**config.mk**
```make
export PLATFORM = ihp-sg13g2
export DESIGN_NAME = temp_logger_flat
export DESIGN_NICKNAME = d
export VERILOG_FILES = /design/src/rtl/temp_logger_if.sv /design/src/rtl/temp_logger.sv /design/src/flat_wrapper.sv
export SDC_FILE = /design/constraint.sdc
export NUM_CORES = 1
export LEC_CHECK = 0
export ABC_AREA = 1
export BUFFER_PORTS_ARGS = -buffer_cell sg13g2_buf_4
export CAP_MARGIN = 20
export CORE_ASPECT_RATIO = 1.1
export CORE_MARGIN = 17
export CORE_UTILIZATION = 45
export CTS_BUF_LIST = sg13g2_buf_4 sg13g2_buf_8
export DETAILED_ROUTE_END_ITERATION = 10
export GPL_ROUTABILITY_DRIVEN = 0
export SLEW_MARGIN = 20
export SYNTH_ARGS = -nofsm -noshare
export SYNTH_HDL_FRONTEND = slang
export SYNTH_SLANG_ARGS = --single-unit
```
**constraint.sdc**
```tcl
create_clock -name clk -period 1.4 [get_ports clk]
set_input_delay 0.21 -clock clk [delete_from_list [all_inputs] [get_ports clk]]
set_output_delay 0.21 -clock clk [all_outputs]
set_load 0.02 [all_outputs]
```
**src/rtl/temp_logger_if.sv**
```systemverilog
// Byte-stream and read-request signals between temp_logger and its neighbours.
// The master drives received bytes and pop requests; the slave (logger) returns popped records.
interface temp_logger_if;
    logic [7:0]  rx_data;
    logic        rx_valid;
    logic        rx_parity_err;
    logic        rd_req;
    logic        rd_valid;
    logic [7:0]  rd_temp;
    logic [16:0] rd_time;

    modport master (
        output rx_data, rx_valid, rx_parity_err, rd_req,
        input  rd_valid, rd_temp, rd_time
    );

    modport slave (
        input  rx_data, rx_valid, rx_parity_err, rd_req,
        output rd_valid, rd_temp, rd_time
    );
endinterface

```
**src/rtl/temp_logger.sv**
```systemverilog
// Timestamped temperature logger: circular record buffer with min/max/alarm tracking.
// Define TEMP_LOGGER_AVG_EN to add a 4-sample running average on avg_temp.
module temp_logger #(
    parameter int unsigned DEPTH  = 16,
    parameter int unsigned ADDR_W = 4,
    parameter int unsigned CNT_W  = 8
) (
    input  logic              clk,
    input  logic              reset,
    temp_logger_if.slave      bus,
    input  logic [5:0]        seconds,
    input  logic [5:0]        minutes,
    input  logic [4:0]        hours,
    input  logic [7:0]        alarm_thresh,
    output logic [ADDR_W:0]   count,
    output logic              empty,
    output logic              full,
    output logic [7:0]        min_temp,
    output logic [7:0]        max_temp,
    output logic              alarm,
    output logic [CNT_W-1:0]  overrun_cnt,
    output logic [CNT_W-1:0]  err_cnt,
    output logic [7:0]        avg_temp
);

    // Record layout: {hours, minutes, seconds, temperature}
    logic [24:0]       mem [DEPTH];
    logic [ADDR_W-1:0] wr_ptr_q;
    logic [ADDR_W-1:0] rd_ptr_q;
    logic [ADDR_W:0]   count_q;
    logic              rd_valid_q;
    logic [7:0]        rd_temp_q;
    logic [16:0]       rd_time_q;
    logic [7:0]        min_q;
    logic [7:0]        max_q;
    logic              alarm_q;
    logic [CNT_W-1:0]  overrun_q;
    logic [CNT_W-1:0]  err_q;
    logic              wr;
    logic              rd;
    logic              bad;

    assign empty = (count_q == '0);
    assign full  = (count_q == (ADDR_W+1)'(DEPTH));
    assign wr    = bus.rx_valid & ~bus.rx_parity_err;
    assign bad   = bus.rx_valid & bus.rx_parity_err;
    assign rd    = bus.rd_req & ~empty;

    // Storage is not reset; only pointers define validity.
    always_ff @(posedge clk) begin
        if (wr) begin
            mem[wr_ptr_q] <= {hours, minutes, seconds, bus.rx_data};
        end
    end

    always_ff @(posedge clk or negedge reset) begin
        if (!reset) begin
            wr_ptr_q   <= '0;
            rd_ptr_q   <= '0;
            count_q    <= '0;
            rd_valid_q <= 1'b0;
            rd_temp_q  <= '0;
            rd_time_q  <= '0;
            min_q      <= 8'hFF;
            max_q      <= 8'h00;
            alarm_q    <= 1'b0;
            overrun_q  <= '0;
            err_q      <= '0;
        end else begin
            rd_valid_q <= rd;
            if (rd) begin
                rd_temp_q <= mem[rd_ptr_q][7:0];
                rd_time_q <= mem[rd_ptr_q][24:8];
            end
            if (wr) begin
                wr_ptr_q <= wr_ptr_q + ADDR_W'(1);
            end
            // A write into a full buffer drops the oldest record.
            if (rd || (wr && full)) begin
                rd_ptr_q <= rd_ptr_q + ADDR_W'(1);
            end
            if (wr && !rd && !full) begin
                count_q <= count_q + (ADDR_W+1)'(1);
            end else if (rd && !wr) begin
                count_q <= count_q - (ADDR_W+1)'(1);
            end
            if (wr && full && !rd && (overrun_q != '1)) begin
                overrun_q <= overrun_q + CNT_W'(1);
            end
            if (bad && (err_q != '1)) begin
                err_q <= err_q + CNT_W'(1);
            end
            if (wr) begin
                if (bus.rx_data < min_q) min_q <= bus.rx_data;
                if (bus.rx_data > max_q) max_q <= bus.rx_data;
                alarm_q <= (bus.rx_data >= alarm_thresh);
            end
        end
    end

`ifdef TEMP_LOGGER_AVG_EN
    logic [7:0] samp_q [4];
    logic [7:0] avg_q;
    logic [9:0] sum;

    // Average over the new sample plus the three most recent stored ones.
    always_comb begin
        sum = 10'(bus.rx_data) + 10'(samp_q[0]) + 10'(samp_q[1]) + 10'(samp_q[2]);
    end

    always_ff @(posedge clk or negedge reset) begin
        if (!reset) begin
            for (int i = 0; i < 4; i++) samp_q[i] <= '0;
            avg_q <= '0;
        end else if (wr) begin
            samp_q[0] <= bus.rx_data;
            samp_q[1] <= samp_q[0];
            samp_q[2] <= samp_q[1];
            samp_q[3] <= samp_q[2];
            avg_q     <= sum[9:2];
        end
    end

    assign avg_temp = avg_q;
`else
    assign avg_temp = 8'h00;
`endif

    assign bus.rd_valid = rd_valid_q;
    assign bus.rd_temp  = rd_temp_q;
    assign bus.rd_time  = rd_time_q;
    assign count        = count_q;
    assign min_temp     = min_q;
    assign max_temp     = max_q;
    assign alarm        = alarm_q;
    assign overrun_cnt  = overrun_q;
    assign err_cnt      = err_q;

endmodule

```
**src/flat_wrapper.sv**
```systemverilog
// flat-port wrapper written by rule: the top's interface ports become plain ports
module temp_logger_flat 
#(
    parameter int unsigned DEPTH  = 16,
    parameter int unsigned ADDR_W = 4,
    parameter int unsigned CNT_W  = 8
)
  (clk, reset, seconds, minutes, hours, alarm_thresh, count, empty, full, min_temp, max_temp, alarm, overrun_cnt, err_cnt, avg_temp, bus_rx_data, bus_rx_valid, bus_rx_parity_err, bus_rd_req, bus_rd_valid, bus_rd_temp, bus_rd_time);
  temp_logger_if bus_i ();
  input  logic clk;
  input  logic reset;
  input  logic [5:0] seconds;
  input  logic [5:0] minutes;
  input  logic [4:0] hours;
  input  logic [7:0] alarm_thresh;
  output logic [ADDR_W:0] count;
  output logic empty;
  output logic full;
  output logic [7:0] min_temp;
  output logic [7:0] max_temp;
  output logic alarm;
  output logic [CNT_W-1:0] overrun_cnt;
  output logic [CNT_W-1:0] err_cnt;
  output logic [7:0] avg_temp;
  input wire logic [$bits(bus_i.rx_data)-1:0] bus_rx_data;
  input wire logic [$bits(bus_i.rx_valid)-1:0] bus_rx_valid;
  input wire logic [$bits(bus_i.rx_parity_err)-1:0] bus_rx_parity_err;
  input wire logic [$bits(bus_i.rd_req)-1:0] bus_rd_req;
  output wire logic [$bits(bus_i.rd_valid)-1:0] bus_rd_valid;
  output wire logic [$bits(bus_i.rd_temp)-1:0] bus_rd_temp;
  output wire logic [$bits(bus_i.rd_time)-1:0] bus_rd_time;
  assign bus_i.rx_data = bus_rx_data;
  assign bus_i.rx_valid = bus_rx_valid;
  assign bus_i.rx_parity_err = bus_rx_parity_err;
  assign bus_i.rd_req = bus_rd_req;
  assign bus_rd_valid = bus_i.rd_valid;
  assign bus_rd_temp = bus_i.rd_temp;
  assign bus_rd_time = bus_i.rd_time;
  temp_logger #(.DEPTH(DEPTH), .ADDR_W(ADDR_W), .CNT_W(CNT_W)) u_core (.clk(clk), .reset(reset), .bus(bus_i), .seconds(seconds), .minutes(minutes), .hours(hours), .alarm_thresh(alarm_thresh), .count(count), .empty(empty), .full(full), .min_temp(min_temp), .max_temp(max_temp), .alarm(alarm), .overrun_cnt(overrun_cnt), .err_cnt(err_cnt), .avg_temp(avg_temp));
endmodule
```
==> results of run 1 <==
## placed cells by master, fill, tap and decap left out, types with 2 or more instances in the layout
master	instances
nand2_1	541
o21ai_1	481
dfrbpq_1	471
tiehi	400
buf_1	206
nand3_1	171
buf_4	160
nand2b_1	138
buf_8	107
inv_1	97
buf_2	79
a21oi_1	78
a22oi_1	72
nor2_1	39
a221oi_1	23
xnor2_1	16
a21o_1	12
nand2_2	10
nor2b_1	10
nor2_2	9
tielo	8
inv_2	6
nor2b_2	6
nor3_2	4
inv_4	3
xor2_1	3
and2_1	3
a21oi_2	3
and3_1	2
## synthesized netlist by cell type (all sizes together)
master and instances:
nor2 48, inv 106, a21o 12, xnor2 16, and3 2, nor3 5, nand3b 1, nand3 171
xor2 3, dfrbpq 472, tielo 1, a221oi 23, buf 229, o21ai 481, nand2b 138, tiehi 1
a21oi 81, nor2b 16, nand2 551, and2 3, a22oi 72, nand4 1
## power by group through the flow
| stage | logic, W | clock network (W) | registers [W] |
|---|---|---|---|
| after floorplan | 0.00849 | 0 | 0.0282 |
| after global placement | 0.0133 | 0 | 0.0287 |
| after detailed placement | 0.0136 | 0 | 0.0288 |
| after CTS | 0.0137 | 0.00774 | 0.0286 |
| after global routing | 0.0154 | 0.00824 | 0.0291 |
| final | 0.0138 | 0.00768 | 0.0286 |
## state kept, by name, summed over array words and instances (netlist names), 4 cells and up
signal / cells
u_core.overrun_cnt: 8
u_core.wr_ptr_q: 4
u_core.mem: 400
u_core.max_temp: 8
u_core.bus.rd_temp: 8
u_core.err_cnt: 8
u_core.rd_ptr_q: 4
u_core.bus.rd_time: 17
u_core.count: 5
u_core.min_temp: 8
## stage by stage
stage / std cells / setup WS [ns] / setup TNS [ns] / hold slack (ns) / area [sq um]
finish: 3163 / 0.0719 / 0 / 0.0577 / 48000
detailed placement: 3081 / -0.0903 / -0.335 / 0.279 / 46000
CTS: 3162 / 0.00868 / 0 / 0.00355 / 47900
global placement: 3080 / -0.0727 / -0.254 / 0.275 / 46000
floorplan: 2839 / 0.131 / 0 / 0.265 / 43000
global route: 3163 / -0.00328 / -0.00425 / 0.0107 / 48000
## critical path, delay by kind of cell, from the launching register on
kind	cells	cell delay (ns)
AND/OR/NAND/NOR	1	0.09
buffers and inverters	4	0.39
AO/OA/AOI/OAI	4	0.50
flip-flops	1	0.22
## cells by family after synthesis
logic type	after synthesis	synth area share
flops	472	0.577
xor+xnor	19	0.00688
simple gates	936	0.188
other cells	2	0.000362
compound gates	669	0.159
buf+inv	335	0.0691
## area by class of cell
class,instances,area (sq um),area share
Multi-Input combinational cell,1624,14200,0.296
Clock buffer,81,1910,0.0398
Inverter,106,604,0.0126
Tie cell,408,2960,0.0617
Timing Repair Buffer,472,5160,0.108
Sequential cell,472,23100,0.482
## metal layers
metal	global-route usage	vias up	routed length [um]
Metal2	0.256	8743	47100
Metal1	-	9541	-
Metal3	0.173	412	40800
Metal5	0	-	0
Metal4	0.00157	0	2600
## worst max-delay path by stage
stage | from | to | slack (ns) | depth (start not counted)
finish | u_core.rd_ptr_q[0] | u_core.bus.rd_temp[4] | 0.07 | 9
floorplan | u_core.count[0] | u_core.count[4] | 0.13 | 13
detailed placement | u_core.rd_ptr_q[0] | u_core.bus.rd_temp[1] | -0.09 | 9
CTS | u_core.rd_ptr_q[0] | u_core.bus.rd_temp[1] | 0.009 | 9
global route | u_core.rd_ptr_q[0] | u_core.bus.rd_time[1] | -0.003 | 7
global placement | u_core.rd_ptr_q[0] | u_core.bus.rd_temp[5] | -0.07 | 9
## what timing repair did
| action | in CTS | in global routing |
|---|---|---|
| hold buffers | 0 | 1 |
| pin swaps | 0 | 1 |
| gates resized for setup | 3 | 13 |
| setup buffers | 0 | 0 |
| gates cloned | 0 | 0 |
| setup endpoints to repair | 7 | 22 |
| hold endpoints to repair | 0 | 1 |
==> results_dict.tcl, run 1 <==
set metrics [dict create \
    outcome "complete, but fails checks" \
    failed_checks "max-fanout violations" \
    rr_endpoint "u_core.bus.rd_temp[4]" \
    end_kind "flop" \
    critical_path_required_ns 1.62 \
    slowest_delay_ns 0.22 \
    synth_top_area_share 0.577 \
    vias 18696 \
    synthCells 2433 \
    sw_frac_of_total 0.271 \
    drc 0 \
    num_antenna_cells 0 \
    power_frac_seq 0.571 \
    cp-start-kind "flop" \
    cap_viol_max_count 0 \
    ys_seq_area_frac 0.577 \
    nNetsFinal 3198 \
    p_comb_frac 0.276 \
    ant_nets 0 \
    clock-root-buffer "buf_8" \
    dieArea_sq_mm 0.111 \
    grt_pass1_vias 18851 \
    htreeDepth 4 \
    power.switching_w 0.0136 \
    finClkSkew_ns 0.00790 \
    io_pins 112 \
    power.total_w 0.0501 \
    synth_top_area_cell "dfrbpq_1" \
    initial_core_util 0.455 \
    arrival_ns 1.55 \
    wl_um 90500 \
    slew_headroom 0.831 \
    dp_hpwl_um 69000 \
    synth_area_leaders "dfrbpq_1, o21ai_1, nand2_1" \
    avgSynthCellArea_sq_um 16.5 \
    n_fill_cell 4900 \
    fin_crit_ns 1.33 \
    drv_slew 0 \
    irDropWorstVdd_mv 31.9 \
    gr-total-overflow 0 \
    p_clk_frac 0.153 \
    grt_use_total 0.106 \
    r2r_slack_ns 0.07 \
    yosys_warnings 1 \
    cts_tree "built" \
    synth_cell_types 33 \
    hold_viol 0 \
    setup_viol 0 \
    clock_sinks 472 \
    area_growth_pct 19.6 \
    min_to "u_core.err_cnt[6]" \
    fin_crit_sh 0.949 \
    worst_pin_slew_ns 0.424 \
    final_util 0.545 \
    core_sq_mm 0.0881 \
    clock.fmax_mhz 753 \
    reg2reg_from "u_core.rd_ptr_q[0]" \
    antenna_found_initial 0 \
    dr.first_iter.drc_count 1168 \
    firstDrtPassIters 5 \
    slowest_stage "dfrbpq_2" \
    clkSlewWorstSetupHoldPaths_ns 0.04 \
    grt_max_degree 17 \
    worstSetupPathType "reg2reg" \
    grt_pass1_wl_um 136000 \
    taps 0 \
    reg2regPathDepth 9 \
    vias_per_cell 5.91 \
    worstHoldStart "bus_rx_parity_err" \
    cp_max_fo 8 \
    path_cells "nand2_1 -> inv_2 -> buf_8 -> buf_8 -> buf_1 -> a22oi_1 -> o21ai_1 -> a221oi_1 -> a22oi_1" \
    hold_depth 3 \
    power_leakage_nw 2770 \
    clock_path_buffers 3 \
    synth_area_sq_mm 0.0401 \
    numCtsBuffers 76 \
    worstHoldPathType "in2reg" \
    internal-power_w 0.0365 \
    io_buffers 103 \
    drv_fanout 1 \
    drive_gt1_frac 0.123 \
    power_density_mw_per_mm2 1050 \
    dieHeight_um 347 \
    rows 82 \
    die_w_um 319 \
    ys_ff_latch 472 \
    routedWlPerCell_um 28.6 \
    clk_latency_ns 0.35 \
]
Note: power is estimated with default switching activity, not from simulation.
==> run 2: changes to the inputs <==
--- a/config.mk
+++ b/config.mk
@@ -13,7 +13,8 @@
 export CORE_UTILIZATION = 45
 export CTS_BUF_LIST = sg13g2_buf_4 sg13g2_buf_8
 export DETAILED_ROUTE_END_ITERATION = 10
-export GPL_ROUTABILITY_DRIVEN = 0
+export RECOVER_POWER = 25
+export SETUP_SLACK_MARGIN = 0.4
 export SLEW_MARGIN = 20
 export SYNTH_ARGS = -nofsm -noshare
 export SYNTH_HDL_FRONTEND = slang
==> results_dict.tcl, run 2 (synthesis results as in run 1) <==
set metrics [dict create \
    outcome "complete, but fails checks" \
    failed_checks "max-fanout violations" \
    drv_slew 0 \
    mostFrequentLayoutCells "o21ai_1, nand2_1, dfrbpq_1, tiehi, buf_1" \
    critical_path_required_ns 1.62 \
    path_cells "nor2b_1 -> buf_1 -> buf_1 -> nand2_2 -> buf_8 -> buf_1 -> o21ai_1" \
    htreeDepth 4 \
    drc 0 \
    dieArea_sq_mm 0.111 \
    slowest_delay_ns 0.24 \
    arrival_ns 1.52 \
    irDropWorstVdd_mv 22.1 \
    cap_viol_max_count 0 \
    grt_max_degree 17 \
    cts_tree "built" \
    grt_pass1_vias 19371 \
    rows 82 \
    clk_latency_ns 0.35 \
    worstHoldPathType "in2reg" \
    grt_use_total 0.107 \
    drive_gt1_frac 0.180 \
    vias_per_cell 5.89 \
    fin_crit_sh 0.931 \
    critPathTopFamily "buffers and inverters" \
    gr-total-overflow 0 \
    critPathBufInv 4 \
    routedWlPerCell_um 28.7 \
    finClkSkew_ns 0.0117 \
    clock_sinks 472 \
    io_pins 112 \
    rsz0062_at_grt "true" \
    gp_congestion 0.463 \
    r2r_slack_ns 0.1 \
    wl_um 94800 \
    firstDrtPassIters 5 \
    post_layout_nonfiller_instances 3299 \
    grt_pass1_wl_um 139000 \
    dp_hpwl_um 68300 \
    slew_headroom 0.859 \
    initial_core_util 0.455 \
    power_density_mw_per_mm2 1010 \
    io_buffers 103 \
    top_register "u_core.mem" \
    cp-start-kind "flop" \
    nNetsFinal 3334 \
    numCtsBuffers 76 \
    die_w_um 319 \
    antenna_found_initial 0 \
    power_leakage_nw 2590 \
    cp_max_fo 8 \
    place_inst 3075 \
    clock_path_buffers 3 \
    hold_ws_ns 0.0541 \
    hold_viol 0 \
    dr.first_iter.drc_count 1202 \
    crit_top_cell "buf_1" \
    worst_pin_slew_ns 0.353 \
    dieHeight_um 347 \
    final_common_cell "o21ai_1" \
    taps 0 \
    fin_tns_setup_ns 0 \
    num_antenna_cells 0 \
    vias 19439 \
    largest_reg_flops 400 \
    ant_nets 0 \
    fin_crit_ns 1.30 \
    worstSetupPathType "reg2reg" \
    clock.fmax_mhz 767 \
    clock-root-buffer "buf_8" \
    drv_fanout 1 \
    end_kind "flop" \
    power.total_w 0.0531 \
    clkSlewWorstSetupHoldPaths_ns 0.04 \
    slowest_stage "dfrbpq_1" \
    core_sq_mm 0.0881 \
    setup_viol 0 \
    area_growth_pct 31.5 \
]
run 2: cell count changes in the layout (fill, tap and decap cells not counted), moves of 60 or more:
cell     delta
buf_16     +66
buf_4      -76
nand2_1    -79
buf_8      +81
nand2_2    +79
buf_1      +60
run 2: area by class of cell:
| type | instances | area (sq um) |
|---|---|---|
| tie cells | 408 | 2960 |
| repair buffers | 608 | 9450 |
| flip-flops and latches | 472 | 23200 |
| clock buffers | 81 | 1910 |
| multi-input cells | 1624 | 14600 |
| inverters | 106 | 673 |
| fillers | 4548 | 35400 |
run 2: power breakdown:
group | switching, W | internal, W
logic | 0.00867 | 0.00791
clock network | 0.00347 | 0.00426
registers | 0.00236 | 0.0264
run 2: what timing repair did:
action,in CTS,in global routing
resized for setup,225,335
pin swaps,78,92
hold buffers,1,0
setup buffers,86,56
setup endpoints to repair,449,466
hold endpoints to repair,1,0
run 2: final timing paths:
| path | from | to | depth (start not counted) |
|---|---|---|---|
| min | minutes[1] | u_core.mem[1][15] | 3 |
| max | u_core.wr_ptr_q[3] | u_core.mem[10][13] | 7 |
| min reg2reg | u_core.mem[12][13] | u_core.mem[12][13] | 2 |
| max reg2reg | u_core.wr_ptr_q[3] | u_core.mem[10][13] | 7 |
| min in group asynchronous | reset | u_core.bus.rd_time[16] | 1 |
| max in group asynchronous | reset | u_core.rd_ptr_q[1] | 3 |
run 2: worst min-delay path, delay by kind of cell:
family	cells	cell delay (ns)
buf+inv	2	0.11
compound gates	1	0.06
run 2: stage by stage:
step / setup slack (ns) / utilization / instance area [sq um]
CTS: 0.146 / 0.567 / 50000
global placement: -0.0823 / 0.521 / 45900
global route: 0.0471 / 0.599 / 52700
detailed placement: -0.201 / 0.522 / 45900
finish: 0.0968 / 0.599 / 52700
floorplan: 0.183 / - / 43800
run 2: routing by layer:
| layer | routed length [um] | part of all wire | global-route usage |
|---|---|---|---|
| Metal5 | 12 | 0.00013 | 0 |
| Metal4 | 3480 | 0.037 | 0.00265 |
| Metal3 | 40600 | 0.43 | 0.172 |
| Metal2 | 50700 | 0.54 | 0.263 |
==> run 3: changes to the inputs <==
--- a/config.mk
+++ b/config.mk
@@ -13,6 +13,7 @@
 export CORE_UTILIZATION = 45
 export CTS_BUF_LIST = sg13g2_buf_4 sg13g2_buf_8
 export DETAILED_ROUTE_END_ITERATION = 10
+export GPL_TIMING_DRIVEN = 0
 export RECOVER_POWER = 25
 export SETUP_SLACK_MARGIN = 0.4
 export SLEW_MARGIN = 20
==> results_dict.tcl, run 3 (synthesis results as in run 1) <==
set metrics [dict create \
    drc 0 \
    antenna_found_initial 1 \
    metal4_length_um 17700 \
    power_leakage_nw 2450 \
    top_register "u_core.mem" \
    largest_reg_flops 400 \
    routedWlPerCell_um 41.5 \
    htreeDepth 4 \
    core_sq_mm 0.0881 \
    power_density_mw_per_mm2 1020 \
    critical_path_required_ns 1.63 \
    dp_hpwl_um 99600 \
    grt_pass1_wl_um 178000 \
    drv_slew 0 \
    power.total_w 0.0587 \
    worst_pin_slew_ns 0.316 \
    worstSetupPathType "reg2reg" \
    initial_core_util 0.455 \
    dieHeight_um 347 \
    drive_gt1_frac 0.206 \
    firstDrtPassIters 5 \
    wl_um 139000 \
    hold_ws_ns 0.0605 \
    nNetsFinal 3395 \
    n_fill_cell 3992 \
    finClkSkew_ns 0.0146 \
    clock_sinks 472 \
    area_growth_pct 43.8 \
    hold_viol 0 \
    cts_tree "built" \
    ant_nets 0 \
    cp-start-kind "flop" \
    metal3_length_um 58500 \
    final_util 0.654 \
    cap_viol_max_count 0 \
    gr-total-overflow 0 \
    fin_crit_ns 1.56 \
    setup_viol 53 \
    failed_checks "max-fanout violations, negative setup slack" \
    io_buffers 98 \
    worst_slack_ns -0.163 \
    fin_crit_sh 1.12 \
    rsz0062_at_grt "true" \
    end_kind "flop" \
    slew_headroom 0.874 \
    final_common_cell "o21ai_1" \
    clock-root-buffer "buf_8" \
    mostFrequentLayoutCells "o21ai_1, dfrbpq_1, nand2_1, tiehi, buf_1" \
    outcome "complete, but fails checks" \
    drv_fanout 1 \
    taps 0 \
    gp_congestion 0.482 \
    die_w_um 319 \
    rows 82 \
    num_antenna_cells 0 \
    io_pins 112 \
    dieArea_sq_mm 0.111 \
    dr.first_iter.drc_count 2322 \
    cp_max_fo 7 \
    wl_metal2_um 61800 \
    grt_pass1_vias 20227 \
    clk_latency_ns 0.36 \
    final_area_sq_mm 0.0576 \
    grt_max_degree 17 \
    clkSlewWorstSetupHoldPaths_ns 0.03 \
    vias 22377 \
    clock.fmax_mhz 640 \
    worstHoldPathType "in2reg" \
    placedInstanceArea_sq_mm 0.0467 \
    vias_per_cell 6.66 \
    numCtsBuffers 76 \
    grt_use_total 0.149 \
    clock_path_buffers 3 \
    arrival_ns 1.80 \
    irDropWorstVdd_mv 37.4 \
]
-- run 3: cell count changes in the layout (fill, tap and decap cells not counted), moves of 4 or more --
| cell | previous run | this run |
|---|---|---|
| a21oi_1 | 67 | 63 |
| a21oi_2 | 14 | 18 |
| buf_1 | 266 | 245 |
| buf_16 | 66 | 179 |
| buf_2 | 84 | 52 |
| buf_4 | 84 | 70 |
| buf_8 | 188 | 201 |
| dfrbpq_1 | 456 | 462 |
| dfrbpq_2 | 16 | 10 |
| nand2_1 | 462 | 443 |
| nand2_2 | 89 | 108 |
-- run 3: power by group --
group | internal [W] | total (W) | switching, W
combinational | 0.00987 | 0.0222 | 0.0123
sequential | 0.0264 | 0.0288 | 0.00235
clock | 0.00426 | 0.00783 | 0.00357
-- run 3: cell type report --
cell class	instances	area, sq um	share of cell area
repair buffers	440	8730	0.151
flip-flops and latches	472	23100	0.401
tie cells	408	2960	0.0514
clock buffers	81	1910	0.0331
inverters	106	675	0.0117
plain buffers	229	5540	0.0960
multi-input cells	1624	14700	0.255
-- run 3: path summary, 6_finish.rpt --
check,start,end,slack [ns],cells past startpoint
max in group asynchronous,reset,u_core.bus.rd_time[16],0.31,5
min in group asynchronous,reset,u_core.err_cnt[4],0.54,3
worst min register to register,u_core.mem[8][15],u_core.mem[8][15],0.29,2
worst max register to register,u_core.rd_ptr_q[1],u_core.bus.rd_temp[7],-0.16,14
worst max-delay path,u_core.rd_ptr_q[1],u_core.bus.rd_temp[7],-0.16,14
worst min-delay path,bus_rx_parity_err,u_core.err_cnt[6],0.06,3
-- run 3: metrics by stage --
stage	TNS (ns)	instances	worst slack [ns]
floorplan	0	2839	0.183
global placement	-8.00	2937	-0.578
detailed placement	-74.46	3137	-1.31
CTS	-0.947	3280	-0.0853
global route	-13.78	3360	-0.197
finish	-2.86	3360	-0.163
-- run 3: layer usage --
metal,track usage,share of wire,vias to the layer above
Metal2,0.347,0.44,10580
Metal1,-,-,10001
Metal3,0.239,0.42,1688
Metal5,0.00157,0.011,-
Metal4,0.0240,0.13,108
-- run 3: critical path, stage by stage, from the launching register on --
cell and delay [ns]:
dfrbpq_1 0.19, buf_8 0.08, buf_16 0.07, inv_8 0.03, nor2_2 0.08, buf_8 0.09
buf_16 0.07, buf_16 0.07, buf_16 0.07, buf_4 0.10, a21oi_2 0.07, nand3_1 0.06
nand3_1 0.20, a21oi_2 0.15, a21o_1 0.10
-- run 3: timing repair --
item                                    4_1_cts  5_1_grt
endpoints found under the setup margin      473      501
gates resized for setup                     557      408
setup buffers                                61       79
hold endpoints to repair                      1        1
hold buffers                                  1        1
pin swaps                                    98       61
